## config.mk

```make
export PLATFORM = asap7
export DESIGN_NAME = muldiv_unit
export DESIGN_NICKNAME = d
export VERILOG_FILES = /design/src/rtl/muldiv_unit.sv
export SDC_FILE = /design/constraint.sdc
export NUM_CORES = 1
export LEC_CHECK = 0
export BUFFER_PORTS_ARGS = -buffer_cell BUFx2_ASAP7_75t_R
export CORE_MARGIN = 2
export CORE_UTILIZATION = 45
export CORNER = TC
export DETAILED_ROUTE_END_ITERATION = 8
export PLACE_DENSITY = 0.68
export SLEW_MARGIN = 20
export SYNTH_ARGS = -nofsm -noshare
export SYNTH_HDL_FRONTEND = slang
export SYNTH_SLANG_ARGS = --single-unit
```

## constraint.sdc

```tcl
# times in ps, capacitances in fF
create_clock -name clk -period 1360 [get_ports clk]
set_input_delay 272 -clock clk [delete_from_list [all_inputs] [get_ports clk]]
set_output_delay 272 -clock clk [all_outputs]
set_load 1 [all_outputs]
```

## src/rtl/muldiv_unit.sv

```systemverilog
// muldiv_unit: iterative multiply / signed-divide engine.
// Each accepted operation spends WIDTH cycles in RUN, doing one bit per cycle.
// It then spends one cycle in DONE, where valid pulses and result is final.
//
// Ports:
//   clk     rising-edge clock
//   rst     synchronous active-high reset
//   start   one-cycle request, honoured only in IDLE with a legal func
//   func    5'b00010 = MUL (low word of a*b), 5'b00011 = DIV (signed quotient)
//   a, b    operands, captured at acceptance
//   result  final value, registered on the RUN->DONE edge and held afterwards
//   valid   one-cycle completion pulse (DONE state)
//   busy    high throughout RUN and DONE
module muldiv_unit #(
  parameter int WIDTH = 32
) (
  input  logic             clk,
  input  logic             rst,
  input  logic             start,
  input  logic [4:0]       func,
  input  logic [WIDTH-1:0] a,
  input  logic [WIDTH-1:0] b,
  output logic [WIDTH-1:0] result,
  output logic             valid,
  output logic             busy
);

  localparam int CW = $clog2(WIDTH) + 1;
  localparam logic [4:0] FUNC_MUL = 5'b00010;
  localparam logic [4:0] FUNC_DIV = 5'b00011;
  localparam logic [WIDTH-1:0] MIN_VAL = {1'b1, {(WIDTH-1){1'b0}}};

  typedef enum logic [1:0] {IDLE, RUN, DONE} state_t;

  state_t             state_reg, state_next;
  logic [CW-1:0]      cnt_reg;
  logic               is_div_reg;
  logic               neg_reg;
  logic [WIDTH-1:0]   a_reg, b_reg, bmag_reg;
  // MUL: {high partial product, remaining multiplier bits}.
  // DIV: low half shifts dividend bits out and quotient bits in.
  logic [2*WIDTH-1:0] acc_reg;
  logic [WIDTH:0]     rem_reg;
  logic [WIDTH-1:0]   result_reg;

  logic               legal_func;
  logic               accept;
  logic [WIDTH-1:0]   a_mag, b_mag;
  logic [WIDTH:0]     mul_sum;
  logic [2*WIDTH-1:0] mul_next;
  logic [WIDTH:0]     rem_shift;
  logic               div_ge;
  logic [WIDTH:0]     rem_next;
  logic [WIDTH-1:0]   quo_next;
  logic [WIDTH-1:0]   div_final;

  assign legal_func = (func == FUNC_MUL) || (func == FUNC_DIV);
  assign accept     = (state_reg == IDLE) && start && legal_func;

  assign a_mag = a[WIDTH-1] ? -a : a;
  assign b_mag = b[WIDTH-1] ? -b : b;

  // One shift-add step; the carry out of the upper half lands in the top bit.
  assign mul_sum  = {1'b0, acc_reg[2*WIDTH-1:WIDTH]} +
                    (acc_reg[0] ? {1'b0, a_reg} : {(WIDTH+1){1'b0}});
  assign mul_next = {mul_sum, acc_reg[WIDTH-1:1]};

  // One restoring-division step. The remainder is always below |b|, so the
  // shifted value fits in WIDTH+1 bits.
  assign rem_shift = {rem_reg[WIDTH-1:0], acc_reg[WIDTH-1]};
  assign div_ge    = rem_shift >= {1'b0, bmag_reg};
  assign rem_next  = div_ge ? (rem_shift - {1'b0, bmag_reg}) : rem_shift;
  assign quo_next  = {acc_reg[WIDTH-2:0], div_ge};

  // Final quotient, including the step being taken on the RUN->DONE edge.
  always_comb begin
    div_final = neg_reg ? -quo_next : quo_next;
    if (b_reg == '0) begin
      div_final = '1;
    end else if ((a_reg == MIN_VAL) && (b_reg == '1)) begin
      div_final = MIN_VAL;
    end
  end

  always_comb begin
    state_next = state_reg;
    case (state_reg)
      IDLE:    if (accept) state_next = RUN;
      RUN:     if (cnt_reg == '0) state_next = DONE;
      DONE:    state_next = IDLE;
      default: state_next = IDLE;
    endcase
  end

  always_ff @(posedge clk) begin
    if (rst) state_reg <= IDLE;
    else     state_reg <= state_next;
  end

  always_ff @(posedge clk) begin
    if (rst) begin
      cnt_reg    <= '0;
      is_div_reg <= 1'b0;
      neg_reg    <= 1'b0;
      a_reg      <= '0;
      b_reg      <= '0;
      bmag_reg   <= '0;
      acc_reg    <= '0;
      rem_reg    <= '0;
      result_reg <= '0;
    end else begin
      case (state_reg)
        IDLE: begin
          if (accept) begin
            cnt_reg    <= CW'(WIDTH - 1);
            is_div_reg <= (func == FUNC_DIV);
            neg_reg    <= a[WIDTH-1] ^ b[WIDTH-1];
            a_reg      <= a;
            b_reg      <= b;
            bmag_reg   <= b_mag;
            acc_reg    <= {{WIDTH{1'b0}}, (func == FUNC_DIV) ? a_mag : b};
            rem_reg    <= '0;
          end
        end
        RUN: begin
          if (cnt_reg != '0) cnt_reg <= cnt_reg - 1'b1;
          if (is_div_reg) begin
            acc_reg <= {acc_reg[2*WIDTH-1:WIDTH], quo_next};
            rem_reg <= rem_next;
          end else begin
            acc_reg <= mul_next;
          end
          if (cnt_reg == '0) begin
            result_reg <= is_div_reg ? div_final : mul_next[WIDTH-1:0];
          end
        end
        default: ;
      endcase
    end
  end

  assign result = result_reg;
  assign valid  = (state_reg == DONE);
  assign busy   = (state_reg != IDLE);

endmodule

```

### Yosys cells after proc, flatten, opt, wreduce, memory -nomap -nowiden

Cells that the tools add are included.

* word-level logic and storage cells: 68
* bits in registers: 234
* input port bits: 72

* reduce and logical (&&, ||, !) cells: 17
* bitwise gates (word level): 1
* equality and inequality tests: 11
* add/subtract/negate cells: 6
* muxes and demuxes: 21
* magnitude comparators: 1

Operators with widths (count)
* $mux 32: 11
* $mux 64: 2
* $pmux 64 s2: 1
* $neg 32->32: 3
* $eq 32x32->1 const B: 2
* $pmux 32 s2: 1
* $add 32x32->33: 1
* $ge 33x32->1: 1
* $logic_not 32->1: 1
* $sub 32x32->32: 1
* $mux 6: 2
* $pmux 6 s2: 1
* $eq 5x2->1 const B: 2
* $ne 2x2->1 const B: 5
* $reduce_and 3->1: 3
* $reduce_and 2->1: 4
* $logic_not 6->1: 1
* $reduce_bool 6->1: 1
* $sub 6x1->6 const B: 1
* $mux 2: 2
* $pmux 2 s2: 1
* $reduce_bool 2->1: 2
* $logic_and 1x1->1: 3
* $eq 2x1->1 const B: 1
* 4 further kinds: 4

### Longest topological paths before layout

Gate-level depths: netlist of run 1.

* word-level depth: 6
* mapped depth: 13
* mapped depth without buffers: 13

### Worst setup path before layout of run 1

OpenSTA, ideal clock, no wires.

* path kind: input to register
* start: input port b[4]
* end: register bmag_reg[28]
* cell stages on the path: 11
* slack: 592.6 ps
* data required time: 1339.9 ps
* arrival time: 747.3 ps
* buffers on the path: 0
* path through: OR5x1 -> OR5x1 -> OR3x1 -> OR5x1 -> OR4x1 -> OR3x1 -> OR4x1 -> OR3x1 -> OA21x2 -> XOR2x2 -> OA211x2

* word-level cells in the longest chain between the ends: 2

Ends and longest elaborated chain
* start: declaration: line 22 `input logic [WIDTH-1:0] b,`
* $neg 32->32: line 61 `assign b_mag = b[WIDTH-1] ? -b : b;`
* $mux 32: line 61
* end signal: assignment: line 120 `bmag_reg <= b_mag;`
* end: declaration: line 39 `logic [WIDTH-1:0] a_reg, b_reg, bmag_reg;`

No other way between the ends.
A chain may end at the register's enable or synchronous reset.

### Worst setup path after layout of run 1

* start: input port b[3]
* end: register bmag_reg[28]

The elaborated chain is that of the path after synthesis.

==> reports/metrics.csv, run 1 <==
metric,value,unit
Internal,351,uW
Vias,21300,
GR Util All Layers,9.96,%
row count,90,
clk buf depth,3,
HPWL Detailed,5130,um
worst skew pair latency,88,ps
Detail Route Antenna Nets,0,
final period utilization,53.6,%
drt total wl,7030,um
Die X,28.5,um
first-pass GRT wire length,10400,um
Syn-to-layout area delta,3.48,%
startpoint types,input port,
Clk pwr share,35.4,%
leakage power,287,nW
P per Cell Area,1750,mW/mm^2
Reg area,68.0,sq um
post-synthesis register bit count,233,
syn avg cell area,0.120,sq um
Congestion Overflow GR,0,
routed vias/inst,8.78,
Max Slew Vio Count,0,
I/O Pins,106,
number of remaining DRC errors,0,
Period minus WS final,730,ps
post-CTS setup buffers,0,
switching share of power,28.1,%
Worst EP required,1430,ps
DRT Pass-1 Iters,4,
Max H-tree Level,1,
yosys warns,1,
Max Cap Violations,0,
number of flip-flops in the largest register,64,
GP Congestion,0.587,
Slew @ Worst Pin,252,ps
clk root buf,BUFx8,
# hold bufs at CTS,0,
status,"complete, no violations",
Syn Nets,2331,
worst hold path type,reg2reg,
Finish-stage setup viols,0,
diode count,0,
Sequential Power Share,43.8,%
share of cells above drive strength 1,37.6,%
DR iter-0 viols,509,
Clock Skews,9.18,ps
Sw Pwr,138,uW
"commonest non-fill, non-tap cell in the layout",DFFHQNx1,
Pwr Total,489,uW
PostCTS Resize Cnt,0,
area fraction in compound gates after synthesis,30.0,%
Crit. End Element,register,
starting density of the core,45.5,%
"Cell Area, Synth",270,sq um
M4 WL,793,um
post-synthesis simple-gate area fraction,24.6,%
most frequent cells in the layout,"231 x DFFHQNx1, 209 x AO21x1, 196 x OA211x2, 185 x INVx1, 170 x NAND2x1",
Synth Instances,2258,
PortBufs,105,
TritonCTS clock tree,built,
register area share after synthesis,25.2,%
CP Class,in2reg,
NumNets Final,2309,
CTS Sinks,233,
wl on M2,2740,um
f_max,1.37,GHz
Core Footprint,593,sq um
clk slew on worst S/H paths,16,ps
crit-path cells,BUFx2 > OR5x1 > OR5x1 > OR3x1 > OR5x1 > OR4x1 > OR3x1 > OR4x1 > OR3x1 > OA21x2 > XOR2x2 > OA211x2,
post-synthesis adder-cell area fraction,1.34,%
Fin Setup TNS,0,ps
fillers,2981,
Comb pwr share,20.8,%
VDD IR max,0.000769,V
Die H,28.5,um
worst-path maximum fanout,5,
Die ar.,812,sq um
M3 WL,3260,um
CP max stage cell,OR5x1,
Worst EP arrival,799,ps
Yosys cell types,35,
final hold vios,0,
XOR/XNOR Fraction of Synth Area,11.4,%
multi-input gate area in the final layout,182,sq um
RSZ-0062 raised after global routing,no,
Buffers & Inverters on Critical Path,1,
Rel. slew slack,21.4,%
maximum number of pins on one net before global-route repair,163,
CP peak stage delay,62,ps
Avg WL per Cell,2.90,um
largest family of logic cells by synthesized area,compound AO/OA/AOI/OAI gates,
vias in the first global route,18400,
Crit path max-delay family,simple AND/OR/NAND/NOR gates,
Num CTS Buffers,16,
==> worst register-to-register path, stage delays in order, from the launching register on <==
cell and delay [ps]:
DFFHQNx1 78, INVx1 29, NAND2x1 27, AND3x1 36
AND3x1 38, AND3x1 40, AND3x1 34, AOI22x1 57
NAND2x1 101, AND5x1 65, XNOR2x2 37, AO22x1 25
==> layer usage <==
metal | global-route usage (%) | part of all wire [%] | vias to the layer above
M2 | 24.8 | 39 | 11800
M3 | 19.4 | 46 | 1385
M1 | - | - | 7942
M4 | 2.10 | 11 | 148
M5 | 2.11 | 3.3 | 4
M6 | 0 | 0.057 | 2
M7 | 0 | 0 | -
==> cell usage after synthesis <==
| cell type | number | area (sq um) |
|---|---|---|
| DFFHQNx1 | 233 | 67.9 |
| AO21x1 | 209 | 18.3 |
| OA211x2 | 196 | 22.9 |
| INVx1 | 186 | 8.14 |
| NAND2x1 | 170 | 14.9 |
| BUFx2 | 164 | 12.0 |
| XNOR2x2 | 164 | 26.3 |
| OR3x1 | 123 | 10.8 |
| OA21x2 | 116 | 11.8 |
| AND2x2 | 106 | 9.27 |
| AND3x1 | 91 | 7.96 |
| NOR2x1 | 83 | 7.26 |
| AOI21x1 | 52 | 6.07 |
| OR2x2 | 44 | 3.85 |
| AND4x1 | 41 | 4.18 |
| OAI21x1 | 41 | 4.78 |
| OR4x1 | 36 | 3.67 |
| XOR2x2 | 28 | 4.49 |
| AO32x1 | 26 | 3.03 |
| MAJx2 | 26 | 3.41 |
| AOI211x1 | 25 | 4.37 |
| OAI22x1 | 20 | 2.92 |
| OR5x1 | 15 | 1.75 |
| AND5x1 | 12 | 1.40 |
| AO22x1 | 11 | 1.44 |
| AO221x1 | 10 | 1.46 |
| AOI221x1 | 5 | 1.02 |
| AOI22x1 | 5 | 0.729 |
| NOR3x1 | 5 | 0.802 |
| AO31x2 | 4 | 0.933 |
| OA31x2 | 4 | 0.875 |
| NAND3x1 | 3 | 0.481 |
| AO211x2 | 2 | 0.467 |
| BUFx4 | 1 | 0.102 |
| FAx1 | 1 | 0.204 |
==> cell families after synthesis <==
logic type | count (synthesis)
AOI/OAI and AO/OA | 726
xor gates and xnor gates | 192
adders and majority gates | 27
buffers and inverters | 351
DFF | 233
and+or+nand+nor | 729
==> power groups by stage <==
stage | Clock [mW] | Combinational, mW | Sequential [mW]
CTS | 0.174 | 0.101 | 0.215
global route | 0.181 | 0.105 | 0.214
finish | 0.173 | 0.102 | 0.214
global placement | 0 | 0.0997 | 0.221
detailed placement | 0 | 0.100 | 0.221
floorplan | 0 | 0.0865 | 0.219
==> metrics by stage <==
stage | cells | area [sq um] | utilization [%] | hold slack, ps | setup WS [ps]
2_1_floorplan | 2258 | 270 | - | 51.6 | 593
3_3_place_gp | 2394 | 272 | 45.9 | 53.1 | 549
3_5_place_dp | 2396 | 273 | 46.0 | 53.7 | 545
4_1_cts | 2422 | 279 | 47.0 | 53.8 | 639
5_1_grt | 2424 | 279 | 47.1 | 56.8 | 626
6_report | 2424 | 279 | 47.1 | 54.0 | 630
==> area by class of cell <==
class | instances | share of cell area (%)
multi-input combinational | 1674 | 65.1
sequential | 233 | 24.3
timing repair buffer | 125 | 3.50
inverter | 186 | 2.92
clock buffer | 24 | 2.22
tap | 180 | 1.88
clock inverter | 2 | 0.0626
==> final timing paths <==
check	from	endpoint	slack, ps	cells after the start
setup reg to reg	bmag_reg[29]	rem_reg[20]	787	11
hold / removal	cnt_reg[5]	cnt_reg[5]	54	1
hold reg to reg	cnt_reg[5]	cnt_reg[5]	54	1
setup / recovery	b[3]	bmag_reg[28]	630	12
No activity file was read; power rests on OpenSTA's default activity.
==> run 2, diff against run 1 <==
Settings changed: PLACE_DENSITY 0.68 to 0.7.
Clock period 1360 ps to 592 ps, I/O delays scaled along.
==> run 2 against run 1 <==
Effect of this change: critical path depth unchanged; final cell count grew 1.3%; via count grew 1.0%; non-clock buffer count increased by 30; critical endpoint is now acc_reg[31]; sequential cell count stayed put; critical path type unchanged; register-to-register slack worse by 730 ps; combinational power increased by 140%.
==> reports/metrics.csv, run 2 (synthesized netlist as in run 1, its figures left out) <==
metric,value,unit
number of flip-flops in the largest register,64,
RSZ-0062 raised after global routing,no,
worst r2r src,bmag_reg[5],
Syn-to-layout area delta,4.70,%
Pwr Total,1.15,mW
Die H,28.5,um
Congestion Overflow GR,0,
Detail Route Antenna Nets,0,
Sequential Power Share,42.7,%
diode count,0,
I/O Pins,106,
number of remaining DRC errors,0,
clk buf depth,3,
f_max,1.88,GHz
GR Util All Layers,9.98,%
# hold bufs at CTS,0,
CP peak stage delay,60,ps
design area,283,sq um
Worst EP arrival,601,ps
Die X,28.5,um
status,"complete, no violations",
most frequent cells in the layout,"231 x DFFHQNx1, 209 x AO21x1, 196 x OA211x2, 185 x INVx1, 170 x NAND2x1",
routed vias/inst,8.76,
stages on the worst setup path,12,
Crit path top cell by count,OR5x1,
clk root buf,BUFx8,
VDD IR max,0.00177,V
worst reg2reg path depth,12,
Buffers & Inverters on Critical Path,1,
switching share of power,27.9,%
Internal,830,uW
Max Cap Violations,0,
DR iter-0 viols,538,
Crit. End Element,register,
Clk pwr share,36.5,%
leakage power,292,nW
CTS Sinks,233,
Comb pwr share,20.8,%
Vias,21500,
pre-CTS WS,-28.5,ps
GP Congestion,0.611,
Max Slew Vio Count,0,
PostCTS Resize Cnt,0,
P per Cell Area,4070,mW/mm^2
Worst Setup EP,acc_reg[31],
minimum setup slack among reg-to-reg paths,62,ps
M4 WL,848,um
Sw Pwr,321,uW
PortBufs,105,
worst hold path type,reg2reg,
reg-to-reg endpoint,rem_reg[23],
row count,90,
Rel. slew slack,22.0,%
Finish-stage setup viols,0,
Die ar.,812,sq um
first-pass GRT wire length,10500,um
Clock Skews,9.87,ps
Crit path max-delay family,simple AND/OR/NAND/NOR gates,
Avg WL per Cell,2.86,um
Slew @ Worst Pin,250,ps
CP startpoint,a[3],
Max H-tree Level,1,
wl on M2,2660,um
Worst EP required,661,ps
vias in the first global route,18600,
crit-path cells,BUFx2 > OR5x1 > OR5x1 > OR5x1 > OR5x1 > OR3x1 > OR3x1 > OR5x1 > OA211x2 > OR3x1 > OA21x2 > NOR2x1,
Period minus WS final,532,ps
startpoint types,input port,
HPWL Detailed,5180,um
CP Class,in2reg,
final setup margin,59.9,ps
Core Footprint,593,sq um
Num CTS Buffers,16,
starting density of the core,45.5,%
drt total wl,7020,um
maximum number of pins on one net before global-route repair,87,
worst-path maximum fanout,5,
DRT Pass-1 Iters,6,
worst skew pair latency,89,ps
clk slew on worst S/H paths,15,ps
CP max stage cell,OR5x1,
NumNets Final,2339,
share of cells above drive strength 1,38.5,%
M3 WL,3280,um
TritonCTS clock tree,built,
placed inst area,276,sq um
post-CTS setup buffers,0,
final hold vios,0,
"commonest non-fill, non-tap cell in the layout",DFFHQNx1,
final period utilization,89.9,%
fillers,2979,
Final Hold Slack,55.2,ps
==> run 2: cell count changes in the layout (fill, tap and decap cells not counted), sizes merged <==
cell,before,now
BUF,149,179
INV,188,190
==> run 2: area by class of cell <==
| type | count | area, sq um | area share [%] |
|---|---|---|---|
| multi-input combinational | 1674 | 182 | 64.3 |
| sequential | 233 | 68.0 | 24.1 |
| timing repair buffer | 155 | 12.5 | 4.43 |
| inverter | 186 | 8.16 | 2.89 |
| clock buffer | 24 | 6.60 | 2.34 |
| tap | 180 | 5.25 | 1.86 |
| clock inverter | 4 | 0.321 | 0.114 |
==> run 2: worst min-delay path by stage <==
| stage | start | end | cells after the start |
|---|---|---|---|
| 6_report | cnt_reg[5] | cnt_reg[5] | 1 |
| 3_3_place_gp | cnt_reg[5] | cnt_reg[5] | 1 |
| 2_1_floorplan | cnt_reg[5] | cnt_reg[5] | 1 |
| 4_1_cts | cnt_reg[5] | cnt_reg[5] | 1 |
| 3_5_place_dp | cnt_reg[5] | cnt_reg[5] | 1 |
| 5_1_grt | cnt_reg[5] | cnt_reg[5] | 1 |
==> run 2: power by group through the flow <==
stage	Combinational, mW	Sequential [mW]	Clock [mW]
after global placement	0.235	0.507	0
after detailed placement	0.237	0.507	0
final	0.240	0.491	0.420
after floorplan	0.198	0.502	0
after global routing	0.247	0.491	0.435
after CTS	0.237	0.492	0.422
==> run 2: metal layers <==
layer	track usage [%]	part of all wire, %	up-vias
M1	-	-	8003
M2	24.3	38	11800
M3	19.6	47	1519
M4	2.47	12	139
M5	2.09	3.3	7
M6	0	0.014	4
M7	0	0.014	-
==> run 2: per-stage QoR <==
stage                     util [%]  cells  setup TNS, ps
final                         47.6   2456              0
after global placement        46.5   2428          -61.8
after floorplan                  -   2258              0
after detailed placement      46.5   2428          -74.2
after global routing          47.6   2456              0
after CTS                     47.6   2456              0
==> run 3, diff against run 2 <==
Settings changed: ABC_AREA set to 1.
==> run 3 against run 2 <==
Effect of this change: core utilization grew 0.42 points; maximum frequency rose by 11%; final area is 3.8% higher; global-route usage is 0.25 points lower; synthesized cell count rose by 13%; critical endpoint is now acc_reg[62]; largest cell class unchanged; highest routed layer is now M5.
==> reports/metrics.csv, run 3 <==
metric,value,unit
status,"complete, no violations",
Post-synth top cells,"396 x INVx1, 302 x AO21x1, 233 x DFFHQNx1",
Clock Skews,9.27,ps
Worst EP arrival,540,ps
clk buf depth,3,
Die ar.,837,sq um
Syn-to-layout area delta,4.88,%
hold path endpoint,a_reg[17],
vias in the first global route,19800,
clk root buf,BUFx8,
grt peak-use layer,M2,
row count,91,
CTS Sinks,233,
DRT Pass-1 Iters,4,
min-delay src,a[17],
syn avg cell area,0.110,sq um
Max H-tree Level,1,
first-pass GRT wire length,10600,um
GP Congestion,0.605,
Crit path top cell by count,AOI21x1,
WHS Path Cells,2,
Die H,28.9,um
minimum setup slack among reg-to-reg paths,113,ps
PostCTS Resize Cnt,0,
final period utilization,80.8,%
Period minus WS final,479,ps
Pwr Total,1.16,mW
final hold vios,0,
M3 GRT Util,20.3,%
Worst EP required,654,ps
drt total wl,6950,um
CP max stage cell,DFFHQNx1,
clk slew on worst S/H paths,17,ps
post-synthesis register bit count,233,
Placed Cells incl. Taps,2731,
Finish-stage setup viols,0,
maximum number of pins on one net before global-route repair,136,
startpoint types,register,
Synth area leaders,"DFFHQNx1 24%, AO21x1 9.4%, AOI21x1 8.4%",
RSZ-0062 raised after global routing,no,
multi-input gate area in the final layout,183,sq um
DR iter-0 viols,414,
reg-to-reg endpoint,acc_reg[62],
M4 WL,805,um
Fin Setup TNS,0,ps
Crit path max-delay family,compound AO/OA/AOI/OAI gates,
wl on M2,2560,um
diode count,0,
worst r2r src,acc_reg[0],
PortBufs,105,
number of remaining DRC errors,0,
Syn Nets,2615,
P per Cell Area,3950,mW/mm^2
I/O Pins,106,
Die X,28.9,um
Non-Filler Instances,2763,
Buffers & Inverters on Critical Path,2,
post-synthesis async set-or-reset flop share,0,%
GR Util All Layers,9.73,%
# hold bufs at CTS,0,
worst reg2reg path depth,15,
Rel. slew slack,31.1,%
leakage power,303,nW
top-area cell type share of the netlist area,24.3,%
Slew @ Worst Pin,220,ps
number of flip-flops in the largest register,64,
"Top FF cell, synth",DFFHQNx1,
NumNets Final,2644,
share of cells above drive strength 1,28.3,%
M3 WL,3390,um
HPWL Detailed,5350,um
"area leader, netlist",DFFHQNx1,
worst hold path type,in2reg,
worst-path maximum fanout,36,
f_max,2.09,GHz
fillers,3122,
"Cell Area, Synth",280,sq um
VDD IR max,0.00218,V
TritonCTS clock tree,built,
Crit. End Element,register,
Avg WL per Cell,2.51,um
placed inst area,285,sq um
"commonest non-fill, non-tap cell in the layout",INVx1,
crit-path cells,INVx2 > AO21x1 > NAND2x1 > INVx1 > NAND2x1 > NOR2x1 > AOI21x1 > OAI21x1 > AOI21x1 > OAI21x1 > AOI21x1 > OAI21x1 > AOI21x1 > NAND2x1 > AOI21x1,
design area,293,sq um
Max Slew Vio Count,0,
starting density of the core,45.8,%
register area share after synthesis,24.3,%
post-CTS setup buffers,0,
Congestion Overflow GR,0,
Yosys cell types,44,
GR Util M2,22.1,%
Detail Route Antenna Nets,0,
worst skew pair latency,88,ps
CP peak stage delay,81,ps
most frequent cells in the layout,"393 x INVx1, 302 x AO21x1, 232 x DFFHQNx1, 221 x OA21x2, 204 x NAND2x1",
GR M4 Demand/Resource,3.03,%
Max Cap Violations,0,
CP Class,reg2reg,
yosys warns,1,
Num CTS Buffers,17,
Synth Instances,2542,
routed vias/inst,7.82,
Reg area,68.0,sq um
Vias,21600,
Core Footprint,610,sq um
"count leader, synth",INVx1,
## run 3: cell types whose count changed after synthesis, sizes merged, moves of 91 or more
cell,previous run,this run
XNOR2,164,31
OA21,116,221
AO21,209,302
OA211,196,35
INV,186,401
NOR2,83,174
AOI21,52,202
## run 3: worst max path at each step
stage	start	endpoint	slack [ps]	depth (start not counted)
2_1_floorplan	b[2]	bmag_reg[27]	157	14
3_3_place_gp	b[2]	bmag_reg[27]	97	14
3_5_place_dp	b[1]	bmag_reg[27]	92	14
4_1_cts	acc_reg[0]	acc_reg[62]	117	15
5_1_grt	acc_reg[0]	acc_reg[62]	92	15
6_report	acc_reg[0]	acc_reg[62]	113	15
## run 3: worst reg2reg max path, stage by stage (launching register included)
cell	delay, ps
DFFHQNx1	81
INVx2	73
AO21x1	44
NAND2x1	23
INVx1	17
NAND2x1	23
NOR2x1	22
AOI21x1	23
OAI21x1	20
AOI21x1	24
OAI21x1	21
AOI21x1	24
OAI21x1	15
AOI21x1	16
NAND2x1	14
AOI21x1	13
## run 3: metal layers
| layer | part of all wire, % | vias to the layer above |
|---|---|---|
| M7 | 0 | - |
| M6 | 0 | 0 |
| M5 | 2.8 | 0 |
| M4 | 12 | 131 |
| M3 | 49 | 1266 |
| M2 | 37 | 11800 |
| M1 | - | 8420 |
## run 3: area by class of cell
class                   count  area share (%)
clock inverters             5           0.273
clock buffers              24            2.19
well taps                 182            1.81
flip-flops and latches    233            23.2
repair buffers            141            3.97
multi-input cells        1777            62.6
inverters                 401            6.03
## run 3: through the flow
| step | hold WS (ps) | utilization, % | worst slack [ps] |
|---|---|---|---|
| floorplan | 56.2 | - | 157 |
| global placement | 60.3 | 46.8 | 97.1 |
| detailed placement | 61.2 | 46.8 | 92.5 |
| CTS | 54.4 | 47.9 | 117 |
| global route | 54.3 | 48.1 | 91.7 |
| finish | 59.9 | 48.1 | 113 |
## run 3: logic make-up after synthesis
group           count (synthesis)  share of synthesized area [%]
compound gates                916                           34.3
xor+xnor                      110                           6.33
fa+ha+maj                       1                         0.0730
buf+inv                       532                           10.1
flops                         233                           24.3
simple gates                  750                           24.9
## run 3: power breakdown
part / internal [mW] / switching (mW) / total [mW]
sequential: 0.480 / 0.0102 / 0.491
combinational: 0.102 / 0.144 / 0.247
clock: 0.234 / 0.187 / 0.421
